## src/rtl/lfsr_prbs_pkg.sv

```systemverilog
// Shared definitions for the PRBS engine.
//   DEFAULT_POLY / DEFAULT_SEED : 26-bit defaults carried over from the old fixed LFSR
//   chk_state_e                 : checker FSM encoding
//   lfsr_step()                 : one Galois step over a WIDTH-bit state held in a
//                                 LFSR_MAX_W container (upper bits ignored / returned 0)
package lfsr_prbs_pkg;

  localparam int          LFSR_MAX_W   = 64;
  localparam logic [25:0] DEFAULT_POLY = 26'h182;
  localparam logic [25:0] DEFAULT_SEED = 26'h1;

  typedef enum logic [1:0] {
    CHK_IDLE = 2'd0,
    CHK_RUN  = 2'd1,
    CHK_LOST = 2'd2
  } chk_state_e;

  // fb is the MSB; it wraps into bit 0 unconditionally and is XORed into every
  // stage whose POLY bit is set.
  function automatic logic [LFSR_MAX_W-1:0] lfsr_step(
    input logic [LFSR_MAX_W-1:0] s,
    input logic [LFSR_MAX_W-1:0] poly,
    input int                    width
  );
    logic [LFSR_MAX_W-1:0] n;
    logic                  fb;
    fb   = s[width-1];
    n    = '0;
    n[0] = fb;
    for (int i = 1; i < LFSR_MAX_W; i++)
      if (i < width) n[i] = s[i-1] ^ (poly[i] & fb);
    return n;
  endfunction

endpackage

```

## src/rtl/lfsr_multistep.sv

```systemverilog
// Combinational STEPS-deep unroll of the Galois LFSR step.
//   state_in  : current state
//   state_out : state after STEPS steps
//   bits_out  : emitted bits, bit k = MSB of the state before step k (bit 0 first in time)
module lfsr_multistep
  import lfsr_prbs_pkg::*;
#(
  parameter int               WIDTH = 26,
  parameter logic [WIDTH-1:0] POLY  = WIDTH'(DEFAULT_POLY),
  parameter int               STEPS = 1
) (
  input  logic [WIDTH-1:0] state_in,
  output logic [WIDTH-1:0] state_out,
  output logic [STEPS-1:0] bits_out
);

  logic [STEPS:0][WIDTH-1:0] chain;

  assign chain[0] = state_in;

  for (genvar k = 0; k < STEPS; k++) begin : g_step
    assign bits_out[k]  = chain[k][WIDTH-1];
    assign chain[k+1]   = WIDTH'(lfsr_step(LFSR_MAX_W'(chain[k]), LFSR_MAX_W'(POLY), WIDTH));
  end

  assign state_out = chain[STEPS];

endmodule

```

## src/rtl/lfsr_prbs_engine.sv

```systemverilog
// PRBS generator + matched checker built on a parametrised Galois LFSR.
// Generator:
//   gen_en/gen_valid  : valid follows enable one cycle later
//   gen_ready         : sink ready; a transfer advances the state STEPS steps
//   gen_load/gen_din  : parallel load (zero loads SEED), wins over advance
//   gen_dout          : STEPS-bit word, bit 0 first in time (combinational from state)
//   gen_state         : current generator state
// Checker:
//   chk_start/chk_seed: (re)start into RUN from seed (zero -> SEED)
//   chk_valid/chk_data: received word, no backpressure
//   chk_locked/lost   : FSM in RUN / LOST
//   chk_err           : one-cycle flag after an errored word
//   chk_err_cnt       : saturating count of errored bits
// clk, rst_n        : clock, synchronous active-low reset
module lfsr_prbs_engine
  import lfsr_prbs_pkg::*;
#(
  parameter int               WIDTH      = 26,
  parameter logic [WIDTH-1:0] POLY       = WIDTH'(DEFAULT_POLY),
  parameter logic [WIDTH-1:0] SEED       = WIDTH'(DEFAULT_SEED),
  parameter int               STEPS      = 1,
  parameter int               LOST_WORDS = 4,
  parameter int               ERR_W      = 16
) (
  input  logic             clk,
  input  logic             rst_n,
  input  logic             gen_en,
  input  logic             gen_load,
  input  logic [WIDTH-1:0] gen_din,
  output logic             gen_valid,
  input  logic             gen_ready,
  output logic [STEPS-1:0] gen_dout,
  output logic [WIDTH-1:0] gen_state,
  input  logic             chk_start,
  input  logic [WIDTH-1:0] chk_seed,
  input  logic             chk_valid,
  input  logic [STEPS-1:0] chk_data,
  output logic             chk_locked,
  output logic             chk_lost,
  output logic             chk_err,
  output logic [ERR_W-1:0] chk_err_cnt
);

  localparam int EW = $clog2(STEPS + 1);
  localparam int BW = $clog2(LOST_WORDS + 1);

  // ---------------- generator ----------------
  logic [WIDTH-1:0] gen_state_q, gen_next;
  logic             gen_valid_q;

  lfsr_multistep #(.WIDTH(WIDTH), .POLY(POLY), .STEPS(STEPS)) u_gen_step (
    .state_in  (gen_state_q),
    .state_out (gen_next),
    .bits_out  (gen_dout)
  );

  always_ff @(posedge clk) begin
    if (!rst_n) begin
      gen_state_q <= SEED;
      gen_valid_q <= 1'b0;
    end else begin
      gen_valid_q <= gen_en;
      if (gen_load)
        gen_state_q <= (gen_din == '0) ? SEED : gen_din;
      else if (gen_state_q == '0)        // lock-up state (upset): recover
        gen_state_q <= SEED;
      else if (gen_valid_q && gen_ready)
        gen_state_q <= gen_next;
    end
  end

  assign gen_valid = gen_valid_q;
  assign gen_state = gen_state_q;

  // ---------------- checker ----------------
  chk_state_e       st_q, st_d;
  logic [WIDTH-1:0] chk_lfsr_q, chk_lfsr_d, chk_next;
  logic [STEPS-1:0] chk_exp;
  logic [ERR_W-1:0] cnt_q, cnt_d;
  logic             err_q, err_d;
  logic [BW-1:0]    bad_q, bad_d;
  logic [EW-1:0]    err_bits;
  logic [ERR_W:0]   cnt_sum;

  lfsr_multistep #(.WIDTH(WIDTH), .POLY(POLY), .STEPS(STEPS)) u_chk_step (
    .state_in  (chk_lfsr_q),
    .state_out (chk_next),
    .bits_out  (chk_exp)
  );

  always_comb begin
    err_bits = '0;
    for (int k = 0; k < STEPS; k++)
      err_bits = err_bits + EW'(chk_data[k] ^ chk_exp[k]);
  end

  // one spare bit catches the carry out for saturation
  assign cnt_sum = {1'b0, cnt_q} + (ERR_W+1)'(err_bits);

  always_comb begin
    st_d       = st_q;
    chk_lfsr_d = chk_lfsr_q;
    cnt_d      = cnt_q;
    bad_d      = bad_q;
    err_d      = 1'b0;
    if (chk_start) begin
      st_d       = CHK_RUN;
      chk_lfsr_d = (chk_seed == '0) ? SEED : chk_seed;
      cnt_d      = '0;
      bad_d      = '0;
    end else begin
      case (st_q)
        CHK_RUN: begin
          if (chk_lfsr_q == '0) begin
            chk_lfsr_d = SEED;
          end else if (chk_valid) begin
            chk_lfsr_d = chk_next;
            cnt_d      = cnt_sum[ERR_W] ? '1 : cnt_sum[ERR_W-1:0];
            err_d      = (err_bits != '0);
            if (err_bits != '0) begin
              bad_d = bad_q + BW'(1);
              if (bad_q == BW'(LOST_WORDS - 1)) st_d = CHK_LOST;
            end else begin
              bad_d = '0;
            end
          end
        end
        default: ;  // IDLE and LOST ignore traffic
      endcase
    end
  end

  always_ff @(posedge clk) begin
    if (!rst_n) begin
      st_q       <= CHK_IDLE;
      chk_lfsr_q <= SEED;
      cnt_q      <= '0;
      err_q      <= 1'b0;
      bad_q      <= '0;
    end else begin
      st_q       <= st_d;
      chk_lfsr_q <= chk_lfsr_d;
      cnt_q      <= cnt_d;
      err_q      <= err_d;
      bad_q      <= bad_d;
    end
  end

  assign chk_locked  = (st_q == CHK_RUN);
  assign chk_lost    = (st_q == CHK_LOST);
  assign chk_err     = err_q;
  assign chk_err_cnt = cnt_q;

endmodule

```

## config.mk

```make
export PLATFORM = ihp-sg13g2
export DESIGN_NAME = lfsr_prbs_engine
export DESIGN_NICKNAME = d
export VERILOG_FILES = /design/src/rtl/lfsr_prbs_pkg.sv /design/src/rtl/lfsr_multistep.sv /design/src/rtl/lfsr_prbs_engine.sv
export SDC_FILE = /design/constraint.sdc
export NUM_CORES = 1
export LEC_CHECK = 0
export BUFFER_PORTS_ARGS = -buffer_cell sg13g2_buf_2
export CAP_MARGIN = 10
export CORE_AREA = 35 35 165 168
export DETAILED_ROUTE_END_ITERATION = 8
export DIE_AREA = 0 0 200 203
export GPL_TIMING_DRIVEN = 0
export HOLD_SLACK_MARGIN = 0.06
export PLACE_DENSITY = 0.7
export RECOVER_POWER = 25
export SLEW_MARGIN = 10
export SYNTH_ARGS = -nofsm -noshare
export SYNTH_HDL_FRONTEND = slang
export SYNTH_SLANG_ARGS = --single-unit
```

## constraint.sdc

```tcl
create_clock -name clk -period 2.27 [get_ports clk]
set_input_delay 0.1135 -clock clk [delete_from_list [all_inputs] [get_ports clk]]
set_output_delay 0.1135 -clock clk [all_outputs]
set_load 0.01 [all_outputs]
```

==> impl_metrics.toml, run 1 <==
[sta]
setup_slack_ns = 0.511
setup_tns_ns = 0
worst_pin_slew_ns = 0.249
rsz0062_at_grt = "false"
slew_headroom = 0.901
hold_viol = 0
period_needed_ns = 1.76
max_freq_ghz = 0.568
drv_slew = 0
period_share = 0.775
drv_fanout = 1
finalSetupViolations = 0
skew_ns = 0.00500

[worst_setup_path]
cp_cell_sequence = "buf_16, nor4_2, nand4_1, o21ai_1, buf_4, buf_1, or4_1, buf_8, buf_1, nand4_1"
critPathMaxFanout = 8
ff2ff_path_depth = 10
crit_required_ns = 2.45
critPathBufInv = 5
rr_endpoint = "chk_err_cnt[6]"
rr_startpoint = "chk_lfsr_q[25]"
rrSetupSlack_ns = 0.51
crit_slowest_cell = "nand4_1"
critPathKind = "flip-flop to flip-flop"
cp.arrival_ns = 1.94
cp-end-kind = "flip-flop"
max_stage_delay_ns = 0.24
cp-start-kind = "flip-flop"
crit_family = "simple AND/OR/NAND/NOR gates"

[grt]
grt_pass1_wl_um = 30600
use_metal2 = 0.175
grt_pass1_vias = 4316
top_usage_layer = "Metal2"
use_metal3 = 0.0967
grtUsageTotal = 0.0666
metal4_usage = 0.00202
antenna_found_initial = 0
overflow = 0
grt_start_max_net_pins = 17

[floorplan]
core_um2 = 16700
die-area_um2 = 40600
die_y_um = 203
die_w_um = 200
start_util = 0.494
ios = 107
std_cell_rows = 34
tap-cell-count = 0

[run]
maxCapViolCount = 0

[power_and_ir_drop]
pwr_density_cell_nw_per_um2 = 299
p_leak_nw = 433
irDropWorstVdd_mv = 3.38

[worst_hold_path]
hold_class = "primary input to flip-flop"
hold_depth = 4
min_to = "chk_lfsr_q[0]"
hp-start = "chk_seed[0]"

[synthesis]
ys_types = 34
yosysWarningCount = 1
ys_ff_latch = 75
syn_inst = 478
synth_ff_type = "dfrbpq_1"
synthesis.area_um2 = 8220
ys_seq_area_frac = 0.447
syn_avg_cell_area_um2 = 17.2

[route]
firstDrtPassIters = 4
vias_per_cell = 5.80
num_vias = 4249
ant_nets = 0
drt_iter0_drc = 276
drt_wl_total_um = 20400
wl_per_cell_um = 27.9
drc = 0

[finish]
fin_nets = 789
antennaDiodeCount = 0
nFillCells = 884
layout_commonest_cell = "buf_1"
layout-drive-gt1-share = 0.153
mostFrequentLayoutCells = "82 x buf_1, 76 x buf_2, 75 x dfrbpq_1, 75 x tiehi, 64 x mux2_1"
area_delta_synth_final_pct = 30.2

[clock_tree]
clk_pin_slew_ns = 0.03
clockRootBuffer = "buf_4"
numCtsBuffers = 17
cts_htree_levels = 4
cts_sinks = 75
clockBufferDepth = 2
worstSkewPairLatency_ns = 0.33
tritoncts = "done"
cts-resized-gates = 0

[place]
hpwlAfterDp_um = 16800
place_ws_ns = 0.518
place_congestion = 0.533
port_buffers = 103

[status]
status = "finished with violations"
violations = "max-fanout violations"
cells in the mapped netlist (all sizes together), types with 5 or more instances:
library cell,instances,share of area
o21ai,39,0.043
a21oi,12,0.013
nor2b,16,0.018
nor4,27,0.044
nand2,14,0.013
or4,6,0.011
or2,18,0.020
inv,7,0.0046
xnor2,5,0.0088
nor3,26,0.030
mux2,64,0.14
nand3,31,0.034
nor2,20,0.018
dfrbpq,75,0.45
and2,35,0.039
nand4,20,0.026
buf,38,0.053
area by class of cell:
cell class / count / area [µm²] / area share
multi-input cells: 357 / 4070 / 0.380
flip-flops and latches: 75 / 3670 / 0.343
repair buffers: 158 / 1530 / 0.143
tie cells: 75 / 544 / 0.0509
plain buffers: 38 / 435 / 0.0407
clock buffers: 17 / 392 / 0.0366
inverters: 7 / 38.1 / 0.00356
clock inverters: 5 / 27.2 / 0.00254
worst max path at each step:
stage	from	endpoint	slack, ns	cells after the start
after detailed placement	chk_lfsr_q[25]	chk_err_cnt[6]	0.52	10
after global placement	gen_state[25]	gen_state[22]	0.92	8
after global routing	chk_lfsr_q[25]	chk_err_cnt[6]	0.34	10
after CTS	chk_lfsr_q[25]	chk_err_cnt[6]	0.51	10
after floorplan	gen_state[25]	gen_state[24]	1.00	8
final	chk_lfsr_q[25]	chk_err_cnt[6]	0.51	10
routing by layer:
metal   wire, µm  vias to the layer above
Metal1         -                     2213
Metal2     11400                     1906
Metal4       824                        2
Metal3      8200                      128
Metal5         5                        -
worst min-delay path, cell delays in order:
cell,delay [ns]
buf_2,0.05
nor2_1,0.03
a22oi_1,0.06
a21o_1,0.10
power by group:
part | internal (mW) | total [mW] | switching (mW)
clock | 0.537 | 0.889 | 0.352
combinational | 0.220 | 0.409 | 0.189
sequential | 1.86 | 1.90 | 0.0398
total | 2.62 | 3.20 | 0.581
metrics by stage:
| stage | hold WS, ns | std cells | power, mW | cell area, µm² | util |
|---|---|---|---|---|---|
| floorplan | 0.205 | 552 | 2.16 | 8760 | - |
| global placement | 0.275 | 655 | 2.28 | 9690 | 0.582 |
| detailed placement | 0.276 | 683 | 2.30 | 9900 | 0.594 |
| CTS | 0.0787 | 732 | 3.22 | 10800 | 0.646 |
| global route | 0.0766 | 732 | 3.31 | 10700 | 0.643 |
| finish | 0.0951 | 732 | 3.20 | 10700 | 0.643 |
cell families after synthesis:
family          count (synthesis)  synth area share
simple gates                  228             0.273
flops                          75             0.447
mux                            64             0.141
compound gates                 56            0.0640
buf+inv                        45            0.0576
xor+xnor                        9            0.0159
other cells                     1          0.000883
flip-flops by register name, indices dropped and copies added (netlist names):
register and count:
bad_q 3, chk_lfsr_q 26, gen_valid 1, chk_err_cnt 16, gen_state 26, st_q 2, chk_err 1
timing repair:
item,CTS,global route
hold buffers,27,0
endpoints found under the hold margin,27,0
setup buffers,0,0
setup endpoints to repair,0,0
No activity file was read; power rests on OpenSTA's default activity.
==> run 2, diff against run 1 <==
--- a/config.mk
+++ b/config.mk
@@ -5,14 +5,15 @@
 export SDC_FILE = /design/constraint.sdc
 export NUM_CORES = 1
 export LEC_CHECK = 0
+export ABC_AREA = 1
 export BUFFER_PORTS_ARGS = -buffer_cell sg13g2_buf_2
 export CAP_MARGIN = 10
-export CORE_AREA = 35 35 165 168
+export CORE_AREA = 35 35 160 163
 export DETAILED_ROUTE_END_ITERATION = 8
-export DIE_AREA = 0 0 200 203
+export DIE_AREA = 0 0 195 198
 export GPL_TIMING_DRIVEN = 0
 export HOLD_SLACK_MARGIN = 0.06
-export PLACE_DENSITY = 0.7
+export PLACE_DENSITY = 0.75
 export RECOVER_POWER = 25
 export SLEW_MARGIN = 10
 export SYNTH_ARGS = -nofsm -noshare
==> constraint.sdc (replaced) <==
create_clock -name clk -period 1.5 [get_ports clk]
set_input_delay 0.075 -clock clk [delete_from_list [all_inputs] [get_ports clk]]
set_output_delay 0.075 -clock clk [all_outputs]
set_load 0.01 [all_outputs]
==> run 2 against run 1 <==
Against the previous run: the flow still finishes with violations (max-fanout violations); worst setup slack lost 0.43 ns; synthesized cell count grew 15%; via count grew 7.5%; clock power grew 51%; sequential share of layout area shrank 0.70 points; critical path depth grew 1; flip-flop and latch count is the same; worst hold slack lost 0.017 ns; routed wire length shrank 0.74%.
==> impl_metrics.toml, run 2 <==
[grt]
overflow = 0
antenna_found_initial = 0
grt_start_max_net_pins = 17
grtUsageTotal = 0.0683
grt_pass1_vias = 4503
grt_pass1_wl_um = 30400

[synthesis]
syn_inst = 549
ys_seq_area_frac = 0.479
synthTopCellsByCount = "75 x a21oi_1, 75 x dfrbpq_1, 66 x nor2_1"
synth_area_leader_cell = "dfrbpq_1"
ys_ff_latch = 75
synthesis.area_um2 = 7670
yosysWarningCount = 1
synth_area_leaders = "dfrbpq_1 48%, a21oi_1 8.9%, o21ai_1 6.4%"
synth_top_area_frac = 0.479
syn_avg_cell_area_um2 = 14.0
synth_ff_type = "dfrbpq_1"
ys_types = 27

[power_and_ir_drop]
irDropWorstVdd_mv = 8.29
p_leak_nw = 354
total_power_mw = 4.89
pwr_density_cell_nw_per_um2 = 446

[sta]
setup_slack_ns = 0.0759
hold_viol = 0
drv_slew = 0
period_share = 0.949
slew_headroom = 0.904
finalSetupViolations = 0
hold_slack_ns = 0.0781
skew_ns = 0.00530
drv_fanout = 1
worst_pin_slew_ns = 0.241
max_freq_ghz = 0.702
period_needed_ns = 1.42

[finish]
antennaDiodeCount = 0
mostFrequentLayoutCells = "87 x buf_1, 82 x buf_2, 75 x tiehi, 74 x a21oi_1, 68 x dfrbpq_1"
utilization = 0.704
area_delta_synth_final_pct = 42.9
layout_commonest_cell = "buf_1"
fin_nets = 903
layout-drive-gt1-share = 0.173

[place]
hpwlAfterDp_um = 15500
port_buffers = 103
place_congestion = 0.563
place_ws_ns = -0.278

[route]
vias_per_cell = 5.40
ant_nets = 0
wl_metal2_um = 10700
num_vias = 4567
top_layer_used = "Metal4"
drt_wl_total_um = 20300
wl_metal3_um = 8690
wl_per_cell_um = 24.0
drt_iter0_drc = 251
metal4_length_um = 877
drc = 0
firstDrtPassIters = 4

[worst_setup_path]
cp.arrival_ns = 1.61
cp-end-kind = "flip-flop"
cp-start-kind = "flip-flop"
crit_required_ns = 1.69
critPathMaxFanout = 8
critPathKind = "flip-flop to flip-flop"

[clock_tree]
numCtsBuffers = 17
clockBufferDepth = 2
cts_htree_levels = 4
worstSkewPairLatency_ns = 0.33
tritoncts = "done"
cts_sinks = 75
clk_pin_slew_ns = 0.04
clockRootBuffer = "buf_4"

[floorplan]
start_util = 0.493
die_w_um = 195
die-area_um2 = 38600
ios = 107
std_cell_rows = 33
tap-cell-count = 0
die_y_um = 198
core_um2 = 15600

[worst_hold_path]
hold_class = "primary input to flip-flop"

[status]
violations = "max-fanout violations"
status = "finished with violations"

[run]
maxCapViolCount = 0
## run 2: layer usage
layer / global-route usage / vias up
Metal3: 0.108 / 152
Metal4: 0.00124 / 0
Metal1: - / 2390
Metal5: 0 / -
Metal2: 0.172 / 2025
## run 2: worst max-delay path, cell delays in order (launching register included)
cell,delay (ns)
dfrbpq_2,0.19
inv_1,0.05
nand4_1,0.16
nor4_2,0.17
nand4_1,0.14
nand3_1,0.10
buf_2,0.11
buf_8,0.09
buf_8,0.07
buf_8,0.07
nor2_1,0.03
nor3_1,0.10
## run 2: final timing paths
path	endpoint	slack, ns	start	cells after the start
max	gen_state[6]	0.08	gen_state[22]	11
min	chk_lfsr_q[22]	0.08	chk_seed[22]	5
max reg2reg	gen_state[6]	0.08	gen_state[22]	11
min reg2reg	chk_err_cnt[14]	0.31	chk_err_cnt[14]	2
## run 2: final cells by class
cell class | count | area (µm²)
fillers | 786 | 4600
flip-flops and latches | 75 | 3690
multi-input cells | 383 | 3490
repair buffers | 202 | 2190
tie cells | 75 | 544
clock buffers | 17 | 392
inverters | 57 | 327
plain buffers | 32 | 312
clock inverters | 5 | 27.2
## run 2: power by group
part	switching, mW	total, mW	internal [mW]
clock	0.528	1.34	0.812
sequential	0.0532	2.89	2.84
combinational	0.336	0.656	0.320
total	0.917	4.89	3.97
## run 2: timing repair
item,CTS,global route
endpoints found under the setup margin,47,54
setup buffers,8,12
endpoints found under the hold margin,50,0
hold buffers,53,0
resized for setup,21,36
pin swaps,2,10
## run 2: cells by family (layout without fill, tap and decap cells)
kind of cell | count (synthesis) | in the layout | synth area share
AOI/OAI and AO/OA | 132 | 132 | 0.157
buffers and inverters | 90 | 313 | 0.0790
xor gates and xnor gates | 11 | 11 | 0.0208
muxes | 1 | 1 | 0.00237
DFF | 75 | 75 | 0.479
and+or+nand+nor | 239 | 239 | 0.261
other | 1 | 75 | 0.000946
## run 2: metrics by stage
stage / instance area [µm²] / cells / TNS (ns)
after global placement: 9140 / 726 / -0.0249
final: 11000 / 846 / 0
after CTS: 10800 / 839 / 0
after detailed placement: 9360 / 756 / -8.75
after global routing: 11000 / 846 / -0.223
after floorplan: 8210 / 623 / 0
==> run 3, diff against run 2 <==
==> constraint.sdc (replaced) <==
create_clock -name clk -period 1.2 [get_ports clk]
set_input_delay 0.06 -clock clk [delete_from_list [all_inputs] [get_ports clk]]
set_output_delay 0.06 -clock clk [all_outputs]
set_load 0.01 [all_outputs]
==> run 3 against run 2 <==
Against the previous run: the flow finishes with violations (max-fanout violations, negative setup slack); clock-buffer cell count up 10; sequential share of layout area decreased by 3.4 points; via count grew 10%; routed wire length is 15% higher; register-to-register slack worse by 0.25 ns; die area unchanged; sequential power increased by 26%; core utilization up 8.6 points; critical path type unchanged; largest cell class is now multi-input combinational cells; largest power group unchanged; highest routed layer unchanged.
==> impl_metrics.toml, run 3 (synthesis results as in run 2) <==
[status]
status = "finished with violations"
violations = "max-fanout violations, negative setup slack"

[place]
place_ws_ns = -0.550
dpl_cell_area_um2 = 9400
hpwlAfterDp_um = 15700
placed_cells = 756
place_congestion = 0.562
port_buffers = 103

[finish]
antennaDiodeCount = 0
mostFrequentLayoutCells = "110 x buf_1, 106 x buf_2, 75 x tiehi, 63 x a21oi_1, 55 x dlygate4sd3_1"
fin_nets = 956
layout-drive-gt1-share = 0.310
stdcell_count = 909
layout_commonest_cell = "buf_1"
utilization = 0.791
area_delta_synth_final_pct = 60.5
design_area_um2 = 12300

[worst_setup_path]
cp_cell_sequence = "inv_2, nor3_2, nand3_1, buf_2, nor2b_2, buf_1, nor2b_2, nand3_1, buf_2, buf_8, a21oi_1"
critPathMaxFanout = 8
cp-end-kind = "flip-flop"
crit_required_ns = 1.40
cp-start-kind = "flip-flop"
critPathKind = "flip-flop to flip-flop"
cp.arrival_ns = 1.58
crit_slowest_cell = "dfrbpq_1"
max_stage_delay_ns = 0.19

[route]
drt_iter0_drc = 294
drc = 0
wl_per_cell_um = 25.6
drt_wl_total_um = 23200
num_vias = 5032
vias_per_cell = 5.54
firstDrtPassIters = 5
ant_nets = 0

[sta]
setup_slack_ns = -0.176
drv_slew = 0
setup_tns_ns = -7.89
skew_ns = 0.00873
worst_pin_slew_ns = 0.288
period_needed_ns = 1.38
period_share = 1.15
hold_viol = 0
slew_headroom = 0.885
max_freq_ghz = 0.727
rsz0062_at_grt = "true"
hold_slack_ns = 0.0802
finalSetupViolations = 68
drv_fanout = 1

[worst_hold_path]
hold_class = "primary input to flip-flop"

[power_and_ir_drop]
total_power_mw = 6.53
irDropWorstVdd_mv = 7.82
pwr_density_cell_nw_per_um2 = 531
p_leak_nw = 313

[floorplan]
ios = 107
std_cell_rows = 33
start_util = 0.493
die_y_um = 198
tap-cell-count = 0
die_w_um = 195
die-area_um2 = 38600
core_um2 = 15600

[grt]
top_usage_layer = "Metal2"
antenna_found_initial = 0
use_metal3 = 0.111
overflow = 0
metal4_usage = 0.00202
use_metal2 = 0.203
grtUsageTotal = 0.0763
grt_pass1_vias = 4884
grt_pass1_wl_um = 34100
grt_start_max_net_pins = 17

[clock_tree]
worstSkewPairLatency_ns = 0.33
tritoncts = "done"
numCtsBuffers = 17
cts_sinks = 75
clockRootBuffer = "buf_4"
clockBufferDepth = 2
clk_pin_slew_ns = 0.04
cts_htree_levels = 4

[run]
maxCapViolCount = 0
## run 3: critical path: cells and delay by family, from the launching register on
family / cells / cell delay (ns)
AOI/OAI and AO/OA: 1 / 0.08
DFF: 1 / 0.19
and+or+nand+nor: 5 / 0.53
buffers and inverters: 5 / 0.46
## run 3: layout make-up
class | instances | area [µm²]
multi-input cells | 383 | 3820
flip-flops and latches | 75 | 3720
fillers | 629 | 3260
repair buffers | 257 | 2980
tie cells | 75 | 544
clock buffers | 27 | 464
plain buffers | 30 | 394
inverters | 57 | 356
clock inverters | 5 | 27.2
## run 3: final timing paths
kind / startpoint / end / slack (ns) / depth (start not counted)
setup / recovery: chk_err_cnt[2] / chk_err_cnt[13] / -0.18 / 11
hold / removal: gen_din[5] / gen_state[5] / 0.08 / 4
setup reg to reg: chk_err_cnt[2] / chk_err_cnt[13] / -0.18 / 11
hold reg to reg: bad_q[2] / bad_q[2] / 0.31 / 2
## run 3: repair_timing
item	4_1_cts	5_1_grt
setup buffers	60	18
endpoints found under the setup margin	68	70
endpoints found under the hold margin	51	0
resized for setup	149	49
hold buffers	55	0
pin swaps	53	26
## run 3: where the power goes
| group | internal [mW] | total [mW] | switching, mW |
|---|---|---|---|
| clock | 1.11 | 1.86 | 0.746 |
| combinational | 0.537 | 1.04 | 0.508 |
| sequential | 3.56 | 3.63 | 0.0723 |
## run 3: per-layer routing
layer | vias up | wire (µm)
Metal3 | 235 | 9220
Metal4 | 0 | 1370
Metal1 | 2512 | -
Metal2 | 2285 | 12700
Metal5 | - | 0
